**config.mk**
```make
export PLATFORM = asap7
export DESIGN_NAME = instruction_loader
export DESIGN_NICKNAME = d
export VERILOG_FILES = /design/src/rtl/loader_pkg.sv /design/src/rtl/instruction_loader_word_assembler.sv /design/src/rtl/instruction_loader.sv
export SDC_FILE = /design/constraint.sdc
export NUM_CORES = 1
export LEC_CHECK = 0
export BUFFER_PORTS_ARGS = -buffer_cell BUFx2_ASAP7_75t_R
export CAP_MARGIN = 20
export CORE_ASPECT_RATIO = 1.5
export CORE_UTILIZATION = 51
export CORNER = WC
export DETAILED_ROUTE_END_ITERATION = 6
export GPL_TIMING_DRIVEN = 0
export PLACE_DENSITY = 0.85
export SETUP_SLACK_MARGIN = 20.0
export SLEW_MARGIN = 20
export SYNTH_ARGS = -nofsm -noshare
export SYNTH_HDL_FRONTEND = slang
export SYNTH_SLANG_ARGS = --single-unit
```
**constraint.sdc**
```tcl
# times in ps, capacitances in fF
create_clock -name clk -period 1110 [get_ports clk]
set_input_delay 166.5 -clock clk [delete_from_list [all_inputs] [get_ports clk]]
set_output_delay 166.5 -clock clk [all_outputs]
set_load 5 [all_outputs]
```
**src/rtl/loader_pkg.sv**
```systemverilog
// Shared definitions for the boot-time instruction loader.
package loader_pkg;

  typedef enum logic [2:0] {
    IDLE  = 3'd0,
    LEN0  = 3'd1,
    LEN1  = 3'd2,
    DATA  = 3'd3,
    WRITE = 3'd4,
    DONE  = 3'd5
  } state_t;

  localparam int HEADER_BYTES   = 2;
  localparam int BYTES_PER_WORD = 4;

endpackage

```
**src/rtl/instruction_loader_word_assembler.sv**
```systemverilog
// Collects bytes LSB first into an instruction word and flags the final byte.
module word_assembler
  import loader_pkg::*;
#(
  parameter int Width = 32
) (
  input  logic             clk,
  input  logic             reset,
  input  logic             clear,
  input  logic             byte_valid,
  input  logic [7:0]       byte_in,
  output logic [Width-1:0] word,
  output logic             word_full
);

  logic [1:0] byte_count;

  // Shift register: after four bytes the first byte sits in the low lane.
  always_ff @(posedge clk) begin
    if (reset || clear) begin
      word       <= {Width{1'b0}};
      byte_count <= 2'd0;
    end else if (byte_valid) begin
      word       <= {byte_in, word[Width-1:8]};
      byte_count <= byte_count + 2'd1;
    end
  end

  assign word_full = (byte_count == 2'(BYTES_PER_WORD - 1));

endmodule

```
**src/rtl/instruction_loader.sv**
```systemverilog
// Parses a word-count header from a byte stream and writes the following
// little-endian words into instruction memory, holding the core meanwhile.
module instruction_loader
  import loader_pkg::*;
#(
  parameter int Width    = 32,
  parameter int MaxWords = 1024
) (
  input  logic             clk,
  input  logic             reset,
  input  logic             start,
  input  logic [7:0]       rx_data,
  input  logic             rx_valid,
  output logic             rx_ready,
  output logic             wr_en,
  output logic [Width-1:0] wr_address,
  output logic [Width-1:0] wr_data,
  output logic             cpu_hold,
  output logic             done,
  output logic             error
);

  localparam int          IDX_W     = $clog2(MaxWords + 1);
  localparam logic [15:0] MAX_COUNT = 16'(MaxWords);

  state_t           state, next_state;
  logic [15:0]      count;
  logic [15:0]      header;
  logic [IDX_W-1:0] index, index_inc;
  logic             xfer, asm_clear, asm_valid, word_full, header_bad;

  assign xfer       = rx_valid && rx_ready;
  assign header     = {rx_data, count[7:0]};
  assign header_bad = (header == 16'd0) || (header > MAX_COUNT);
  assign index_inc  = index + {{(IDX_W-1){1'b0}}, 1'b1};
  assign asm_valid  = xfer && (state == DATA);
  assign asm_clear  = (state == IDLE) && start;

  word_assembler #(.Width(Width)) u_word_assembler (
    .clk        (clk),
    .reset      (reset),
    .clear      (asm_clear),
    .byte_valid (asm_valid),
    .byte_in    (rx_data),
    .word       (wr_data),
    .word_full  (word_full)
  );

  assign wr_address = Width'({index, 2'b00});

  always_comb begin
    next_state = state;
    case (state)
      IDLE:  if (start) next_state = LEN0; else next_state = IDLE;
      LEN0:  if (xfer) next_state = LEN1; else next_state = LEN0;
      LEN1: begin
        if (xfer) begin
          if (header_bad) next_state = IDLE;
          else            next_state = DATA;
        end else begin
          next_state = LEN1;
        end
      end
      DATA:  if (xfer && word_full) next_state = WRITE; else next_state = DATA;
      WRITE: if (16'(index_inc) == count) next_state = DONE; else next_state = DATA;
      DONE:  next_state = IDLE;
      default: next_state = IDLE;
    endcase
  end

  // Outputs are registered from the next state so they line up with it.
  always_ff @(posedge clk) begin
    if (reset) begin
      state    <= IDLE;
      rx_ready <= 1'b0;
      wr_en    <= 1'b0;
      done     <= 1'b0;
      cpu_hold <= 1'b0;
      error    <= 1'b0;
      count    <= 16'd0;
      index    <= {IDX_W{1'b0}};
    end else begin
      state    <= next_state;
      rx_ready <= (next_state == LEN0) || (next_state == LEN1) || (next_state == DATA);
      wr_en    <= (next_state == WRITE);
      done     <= (next_state == DONE);
      cpu_hold <= (next_state != IDLE);
      if (state == LEN0 && xfer) count[7:0]  <= rx_data;
      if (state == LEN1 && xfer) count[15:8] <= rx_data;
      if (asm_clear)             index <= {IDX_W{1'b0}};
      else if (state == WRITE)   index <= index_inc;
      if (asm_clear)                             error <= 1'b0;
      else if (state == LEN1 && xfer && header_bad) error <= 1'b1;
    end
  end

endmodule

```
==> impl_metrics.tcl, run 1 <==
set metrics [dict create \
    cts_tree "built" \
    grt_use_total_pct 8.29 \
    tns_ps 0 \
    yosys.area_share.simple_pct 21.5 \
    total_power_mw 0.119 \
    synth_compound_area_share_pct 15.0 \
    post-cts-setup-buffer-count 0 \
    synth_top_area_cell "DFFHQNx1" \
    synth_top_area_share_pct 39.1 \
    slowest_stage "DFFHQNx1" \
    layout.nets 529 \
    core_area_um2 99.1 \
    nFillCells 522 \
    synth_commonest_cells "87 x BUFx2, 69 x DFFHQNx1, 60 x NAND2x1" \
    synthArstFlopShare_pct 0 \
    yosys_warnings 1 \
    cts_buffer_depth 2 \
    routedWlPerCell_um 1.53 \
    synth_cells 428 \
    cts_resized 0 \
    ys_seq_elements 69 \
    cts_buffers 9 \
    cts_sinks 69 \
    hold_buffers 0 \
    cp.required_ps 1182 \
    power_density_nw_per_um2 1940 \
    final-setup-viol-count 0 \
    status "complete, no violations" \
    synth_ff_type "DFFHQNx1" \
    max-cap-violations 0 \
    grt_pass1_vias 3503 \
    clock-skew-final_ps 5.62 \
    vias_per_cell 5.78 \
    first_pass_iters 4 \
    hold_path_class "input port to flip-flop" \
    ys_seq_area_share_pct 39.1 \
    ios 81 \
    die_area_um2 146 \
    antenna_left 0 \
    period_share_pct 48.7 \
    worst_pin_slew_ps 129 \
    root_buffer "BUFx4" \
    rsz0062_at_grt "no" \
    cts_max_level 3 \
    p_leak_nw 965 \
    grt_pass1_wl_um 1540 \
    synthToLayoutAreaGrowth_pct 19.2 \
    cp_max_fo 7 \
    crit_family "simple AND/OR/NAND/NOR gates" \
    diodes 0 \
    clk_latency_ps 91 \
    layout_min_cycle_time_ps 541 \
    synth_most_common_cell "BUFx2" \
    port_buffers 58 \
    initial_core_util_pct 51.9 \
    die_w_um 10.2 \
    core.rowCount 45 \
    slew_headroom_pct 59.6 \
    wirelength_um 934 \
    path_buf_inv 0 \
    cp-start-kind "flip-flop" \
    path_clk_slew_ps 35 \
    crit_chain "OR3x2 -> OR4x1 -> AO21x1 -> AO21x1 -> OR5x1 -> OAI21x1 -> AND3x2" \
    cp_common_cell "AO21x1" \
    syn_avg_cell_area_um2 0.120 \
    synth-xor-area-share_pct 6.58 \
    grt_max_degree 13 \
    synth_comb_area_leader "simple AND/OR/NAND/NOR gates" \
    cp-end-kind "flip-flop" \
    hpwl_um 737 \
    cpPeakStageDelay_ps 109 \
    drv_slew 0 \
    ir_drop_v 0.000709 \
    drt_iter0_drc 72 \
    drive_gt1_share_pct 49.0 \
    synth_area_um2 51.4 \
    yosys-top-cells-area "DFFHQNx1 39%, BUFx2 12%, OA211x2 11%, NAND2x1 10%, INVx1 4.9%" \
    final-hold-violation-count 0 \
    gp_congestion 0.542 \
    cp.arrival_ps 613 \
    synthAdderAreaFrac_pct 0 \
    yosys.cell_types.count 30 \
    drcViolationCount 0 \
    grt_overflow 0 \
    crit_type "flip-flop to flip-flop" \
    die_h_um 14.3 \
    vias 3537 \
    max_freq_mhz 1850 \
]
==> layout make-up <==
class / instances / area [um2] / share of cell area (%)
buffer: 89 / 6.58 / 10.7
clock buffer: 13 / 1.88 / 3.07
clock inverter: 3 / 0.248 / 0.404
inverter: 58 / 2.54 / 4.14
multi-input combinational: 211 / 22.2 / 36.2
sequential: 69 / 20.1 / 32.8
tap: 90 / 2.62 / 4.28
tie: 21 / 0.919 / 1.50
timing repair buffer: 58 / 4.23 / 6.90
==> routing by layer <==
| layer | global-route usage (%) | wire [um] |
|---|---|---|
| M2 | 15.6 | 317 |
| M3 | 17.8 | 497 |
| M4 | 3.30 | 75 |
| M5 | 3.47 | 42 |
| M6 | 0 | 0 |
| M7 | 0 | 0 |
==> report_power, final <==
| group | internal, mW | leakage, nW | switching (mW) |
|---|---|---|---|
| clock | 0.0267 | 39.0 | 0.0214 |
| sequential | 0.0586 | 174 | 0.000657 |
| combinational | 0.00450 | 752 | 0.00610 |
==> path summary, 6_finish.rpt <==
kind                                                      end                                   startpoint  cells past startpoint  slack (ps)
hold / removal                            state[1]$_SDFF_PP0_                                        reset                      2         107
setup / recovery                              done$_SDFF_PP0_                        index[0]$_SDFFE_PP0P_                      7         569
setup reg to reg                              done$_SDFF_PP0_                        index[0]$_SDFFE_PP0P_                      7         569
hold reg to reg   u_word_assembler.byte_count[1]$_SDFFE_PP0P_  u_word_assembler.byte_count[1]$_SDFFE_PP0P_                      2         109
==> worst reg2reg max path, delay by kind of cell (launching register included) <==
family | cells | stage delay, ps
compound gates | 3 | 113
simple gates | 4 | 299
flops | 1 | 109
==> flip-flops by register name, summed over array words and instances, names as in the netlist <==
name,cells
state,3
error,1
wr_en,1
index,11
cpu_hold,1
u_word_assembler.byte_count,2
u_word_assembler.word,32
count,16
done,1
rx_ready,1
==> logic make-up (layout without fill, tap and decap cells) <==
logic type,after synthesis,after routing
other cells,1,21
compound gates,68,68
simple gates,122,122
xor+xnor,21,21
flops,69,69
buf+inv,147,221
==> layout by cell type (no fill, tap or decap), types with 5 or more instances in the layout <==
master	Yosys	routed
AND2x2	6	6
AND3x1	14	14
AO21x1	9	9
BUFx2	87	145
BUFx4	0	9
DFFHQNx1	69	69
INVx1	58	58
NAND2x1	60	60
NOR2x1	6	6
OA211x2	48	48
OA21x2	6	6
OR2x2	8	8
OR3x1	12	12
OR4x1	5	5
TIELOx1	1	21
XNOR2x2	10	10
XOR2x2	10	10
==> metrics by stage <==
| stage | setup WS, ps | instances | instance area, um2 | utilization (%) | hold slack [ps] |
|---|---|---|---|---|---|
| after detailed placement | 564 | 596 | 59.2 | 59.7 | 108 |
| after CTS | 575 | 612 | 61.3 | 61.9 | 104 |
| final | 569 | 612 | 61.3 | 61.9 | 107 |
| after global placement | 567 | 596 | 59.2 | 59.7 | 106 |
| after floorplan | 587 | 448 | 52.3 | - | 103 |
| after global routing | 559 | 612 | 61.3 | 61.9 | 101 |
(Power assumes the default switching activity.)
==> inputs of run 2 (changes only) <==
clock period = 514 ps   (was 1110 ps; I/O delays follow)
==> impl_metrics.tcl, run 2 (synthesized netlist as in run 1, its figures left out) <==
set metrics [dict create \
    hpwl_um 751 \
    multi_input_area_um2 22.2 \
    die_h_um 14.3 \
    final_cells 622 \
    first_pass_iters 4 \
    post-place-ws_ps -25.0 \
    core_area_um2 99.1 \
    rsz0062_at_grt "yes" \
    grt_pass1_wl_um 1580 \
    nFillCells 535 \
    seq_area_um2 20.1 \
    whs_endpoint "state[1]$_SDFF_PP0_" \
    vias_per_cell 5.82 \
    rr_startpoint "index[2]$_SDFFE_PP0P_" \
    wl_m3_um 523 \
    regMostFlops "u_word_assembler.word" \
    final-setup-viol-count 0 \
    cts_buffer_depth 2 \
    drive_gt1_share_pct 50.2 \
    vias 3619 \
    hold_depth 2 \
    highest_layer "M5" \
    diodes 0 \
    max-cap-violations 0 \
    ir_drop_v 0.00133 \
    clock-skew-final_ps 5.14 \
    grt_max_degree 12 \
    finish.utilization_pct 62.2 \
    antenna_left 0 \
    layout_common_cells "157 x BUFx2, 69 x DFFHQNx1, 60 x NAND2x1" \
    r2r-end "done$_SDFF_PP0_" \
    p_leak_nw 973 \
    hold_buffers 0 \
    drcViolationCount 0 \
    grt_pass1_vias 3564 \
    cts_max_level 3 \
    hold_start "reset" \
    hold_path_class "input port to flip-flop" \
    cts_tree "built" \
    routedWlPerCell_um 1.57 \
    path_clk_slew_ps 33 \
    rr_worst_depth 7 \
    grt_overflow 0 \
    drv_slew 0 \
    worst_pin_slew_ps 132 \
    top_regs "u_word_assembler.word x32, count x16, index x11" \
    cp-startpoint "index[2]$_SDFFE_PP0P_" \
    core.rowCount 45 \
    ios 81 \
    cp-end-kind "flip-flop" \
    crit_type "flip-flop to flip-flop" \
    max_freq_mhz 1990 \
    cp.required_ps 585 \
    drt_iter0_drc 87 \
    dp_cells 596 \
    die_w_um 10.2 \
    gp_congestion 0.545 \
    cp-start-kind "flip-flop" \
    fin_ws_ps 12.3 \
    root_buffer "BUFx4" \
    cts_buffers 9 \
    wirelength_um 977 \
    largest_reg_flops 32 \
    clk_latency_ps 91 \
    m2_length_um 319 \
    synthToLayoutAreaGrowth_pct 19.8 \
    layout_commonest_cell "BUFx2" \
    slew_headroom_pct 58.7 \
    port_buffers 58 \
    cp_max_fo 7 \
    period_share_pct 97.6 \
    grt_use_total_pct 8.53 \
    cts_sinks 69 \
    wl_m4_um 90 \
    initial_core_util_pct 51.9 \
    total_power_mw 0.239 \
    layout_min_cycle_time_ps 502 \
    status "complete, no violations" \
    reg2reg_slack_ps 12 \
    layout.nets 539 \
    die_area_um2 146 \
    cp.arrival_ps 573 \
    power_density_nw_per_um2 3880 \
    final-hold-violation-count 0 \
]
==> run 2: cell types whose count changed in the layout (fill, tap and decap cells not counted) <==
cell	change
INVx3	-1
BUFx2	+12
INVx1	-1
BUFx3	+1
BUFx24	-1
BUFx4f	-1
INVx2	+1
==> run 2: layout make-up <==
class                           count  area share (%)
Multi-Input combinational cell    211            36.0
Sequential cell                    69            32.6
Buffer                             89            10.7
Timing Repair Buffer               68            8.07
Tap cell                           90            4.26
Inverter                           58            4.14
Clock buffer                       14            2.51
Tie cell                           21            1.49
Clock inverter                      2           0.284
==> run 2: power breakdown <==
| group | switching (mW) | internal [mW] | leakage [nW] |
|---|---|---|---|
| Sequential | 0.00137 | 0.127 | 174 |
| Clock | 0.0436 | 0.0433 | 29.0 |
| Combinational | 0.0133 | 0.00981 | 770 |
==> run 2: through the flow <==
stage | hold WS, ps | area, um2 | TNS [ps]
global route | 14.1 | 61.6 | 0
global placement | 106 | 59.2 | -33.7
floorplan | 103 | 52.3 | 0
finish | 18.1 | 61.6 | 0
detailed placement | 108 | 59.2 | -49.2
CTS | 16.3 | 61.6 | 0
==> run 2: routing by layer <==
| metal | global-route usage, % | vias to the layer above |
|---|---|---|
| M1 | - | 1487 |
| M2 | 15.6 | 1905 |
| M3 | 18.5 | 175 |
| M4 | 3.50 | 52 |
| M5 | 3.73 | 0 |
| M6 | 0 | 0 |
| M7 | 0 | - |
==> run 2: how the worst max path moves through the flow <==
stage	to	slack, ps	cells after the start
6_report	done$_SDFF_PP0_	12	7
4_1_cts	done$_SDFF_PP0_	4	7
3_5_place_dp	done$_SDFF_PP0_	-25	7
3_3_place_gp	done$_SDFF_PP0_	-17	7
5_1_grt	done$_SDFF_PP0_	4	7
2_1_floorplan	done$_SDFF_PP0_	7	7
==> run 2: worst max-delay path: stages (launching register included) <==
cell	delay [ps]
DFFHQNx1	96
OR3x2	78
OR4x1	74
XNOR2x1	36
OR3x1	41
OR5x1	77
OAI21x1	33
AND3x2	46
==> run 2: repair_timing <==
action	4_1_cts	5_1_grt
setup endpoints to repair	3	3
resized for setup	0	0
setup buffers	9	1
pin swaps	6	5
==> inputs of run 3 (changes only) <==
--- a/config.mk
+++ b/config.mk
@@ -13,4 +13,5 @@
 export DETAILED_ROUTE_END_ITERATION = 6
 export GPL_TIMING_DRIVEN = 0
+export MAX_ROUTING_LAYER = M5
 export PLACE_DENSITY = 0.85
 export SETUP_SLACK_MARGIN = 20.0
==> constraint.sdc (replaced) <==
# times in ps, capacitances in fF
create_clock -name clk -period 514 [get_ports clk]
set_input_delay 51.4 -clock clk [delete_from_list [all_inputs] [get_ports clk]]
set_output_delay 51.4 -clock clk [all_outputs]
set_load 5 [all_outputs]
==> impl_metrics.tcl, run 3 (synthesized netlist as in run 1, its figures left out) <==
set metrics [dict create \
    synthToLayoutAreaGrowth_pct 20.0 \
    drive_gt1_share_pct 50.3 \
    largest_reg_flops 32 \
    port_buffers 58 \
    grt_use_total_pct 11.1 \
    layout.nets 540 \
    antenna_left 0 \
    gp_congestion 0.601 \
    post-place-ws_ps -25.1 \
    max_freq_mhz 1990 \
    p_leak_nw 974 \
    grt_pass1_wl_um 1580 \
    crit_type "flip-flop to flip-flop" \
    root_buffer "BUFx4" \
    slew_headroom_pct 58.3 \
    rsz0062_at_grt "yes" \
    regMostFlops "u_word_assembler.word" \
    diodes 0 \
    power_density_nw_per_um2 3870 \
    clk_latency_ps 91 \
    slowest_stage "DFFHQNx1" \
    drt_iter0_drc 95 \
    postPlaceCellArea_um2 59.2 \
    cp.required_ps 585 \
    final-hold-violation-count 0 \
    layout_common_cells "158 x BUFx2, 69 x DFFHQNx1, 60 x NAND2x1" \
    cts_buffer_depth 2 \
    fin_ws_ps 11.5 \
    cts_max_level 3 \
    die_h_um 14.3 \
    dp_cells 596 \
    hold_path_class "input port to flip-flop" \
    worst_pin_slew_ps 133 \
    final_cells 623 \
    final-setup-viol-count 0 \
    top_regs "u_word_assembler.word x32, count x16, index x11" \
    core.rowCount 45 \
    cts_tree "built" \
    cp_max_fo 7 \
    stdcell_area_um2 61.7 \
    hpwl_um 751 \
    vias_per_cell 5.82 \
    period_share_pct 97.8 \
    drcViolationCount 0 \
    layout_commonest_cell "BUFx2" \
    core_area_um2 99.1 \
    crit_chain "OR3x2 -> OR4x1 -> XNOR2x1 -> OR3x1 -> OR5x1 -> OAI21x1 -> AND3x2" \
    max-cap-violations 0 \
    status "complete, no violations" \
    wirelength_um 974 \
    die_w_um 10.2 \
    cpPeakStageDelay_ps 97 \
    layout_min_cycle_time_ps 502 \
    wl_m3_um 518 \
    clock-skew-final_ps 5.22 \
    grt_overflow 0 \
    cp-end-kind "flip-flop" \
    holdWs_ps 16.5 \
    first_pass_iters 3 \
    grt_max_degree 12 \
    wl_m4_um 72 \
    vias 3626 \
    grt_pass1_vias 3574 \
    ios 81 \
    cts_buffers 9 \
    routedWlPerCell_um 1.56 \
    cp.arrival_ps 573 \
    ir_drop_v 0.00132 \
    m2_length_um 335 \
    die_area_um2 146 \
    initial_core_util_pct 51.9 \
    tns_ps 0 \
    cp-start-kind "flip-flop" \
    drv_slew 0 \
    cts_sinks 69 \
    path_clk_slew_ps 33 \
]
## run 3: timing repair
item                                   in CTS  in global routing
setup endpoints to repair                   3                  3
hold buffers                                1                  0
endpoints found under the hold margin       3                  0
gates resized for setup                     0                  0
setup buffers                               9                  1
pin swaps                                   6                  5
## run 3: per-layer routing
layer  vias up  share of wire (%)  global-route usage (%)
M2        1930                 34                    16.1
M7           -                  0                       -
M3         158                 53                    18.3
M1        1489                  -                       -
M6           0                  0                       -
M4          49                7.4                    3.02
M5           0                4.9                    4.03
## run 3: stage by stage
step	util, %	total power [mW]
2_1_floorplan	-	0.152
3_3_place_gp	59.7	0.156
3_5_place_dp	59.7	0.157
4_1_cts	62.2	0.239
5_1_grt	62.3	0.245
6_report	62.3	0.239
## run 3: critical path, delay by kind of cell (launching register included)
family | cells | cell delay, ps
flops | 1 | 97
xor+xnor | 1 | 36
simple gates | 5 | 316
compound gates | 1 | 33
## run 3: worst paths after layout
check,start,to,slack [ps],depth (start not counted)
min,reset,state[1]$_SDFF_PP0_,16,3
max,index[1]$_SDFFE_PP0P_,done$_SDFF_PP0_,12,7
max reg2reg,index[1]$_SDFFE_PP0P_,done$_SDFF_PP0_,12,7
min reg2reg,index[8]$_SDFFE_PP0P_,index[8]$_SDFFE_PP0P_,110,2
## run 3: report_power, final
part,total (mW),internal (mW),switching (mW)
Sequential,0.128,0.127,0.00137
Combinational,0.0240,0.00989,0.0134
Clock,0.0866,0.0433,0.0433
Total,0.239,0.180,0.0580
## run 3: final cells by class
| cell class | instances | area, um2 |
|---|---|---|
| fill | 534 | 37.4 |
| tap | 90 | 2.62 |
| buffer | 89 | 6.58 |
| sequential | 69 | 20.1 |
| timing repair buffer | 69 | 5.04 |
| clock buffer | 14 | 1.55 |
| inverter | 58 | 2.55 |
| clock inverter | 2 | 0.175 |
| tie | 21 | 0.919 |
| multi-input combinational | 211 | 22.2 |
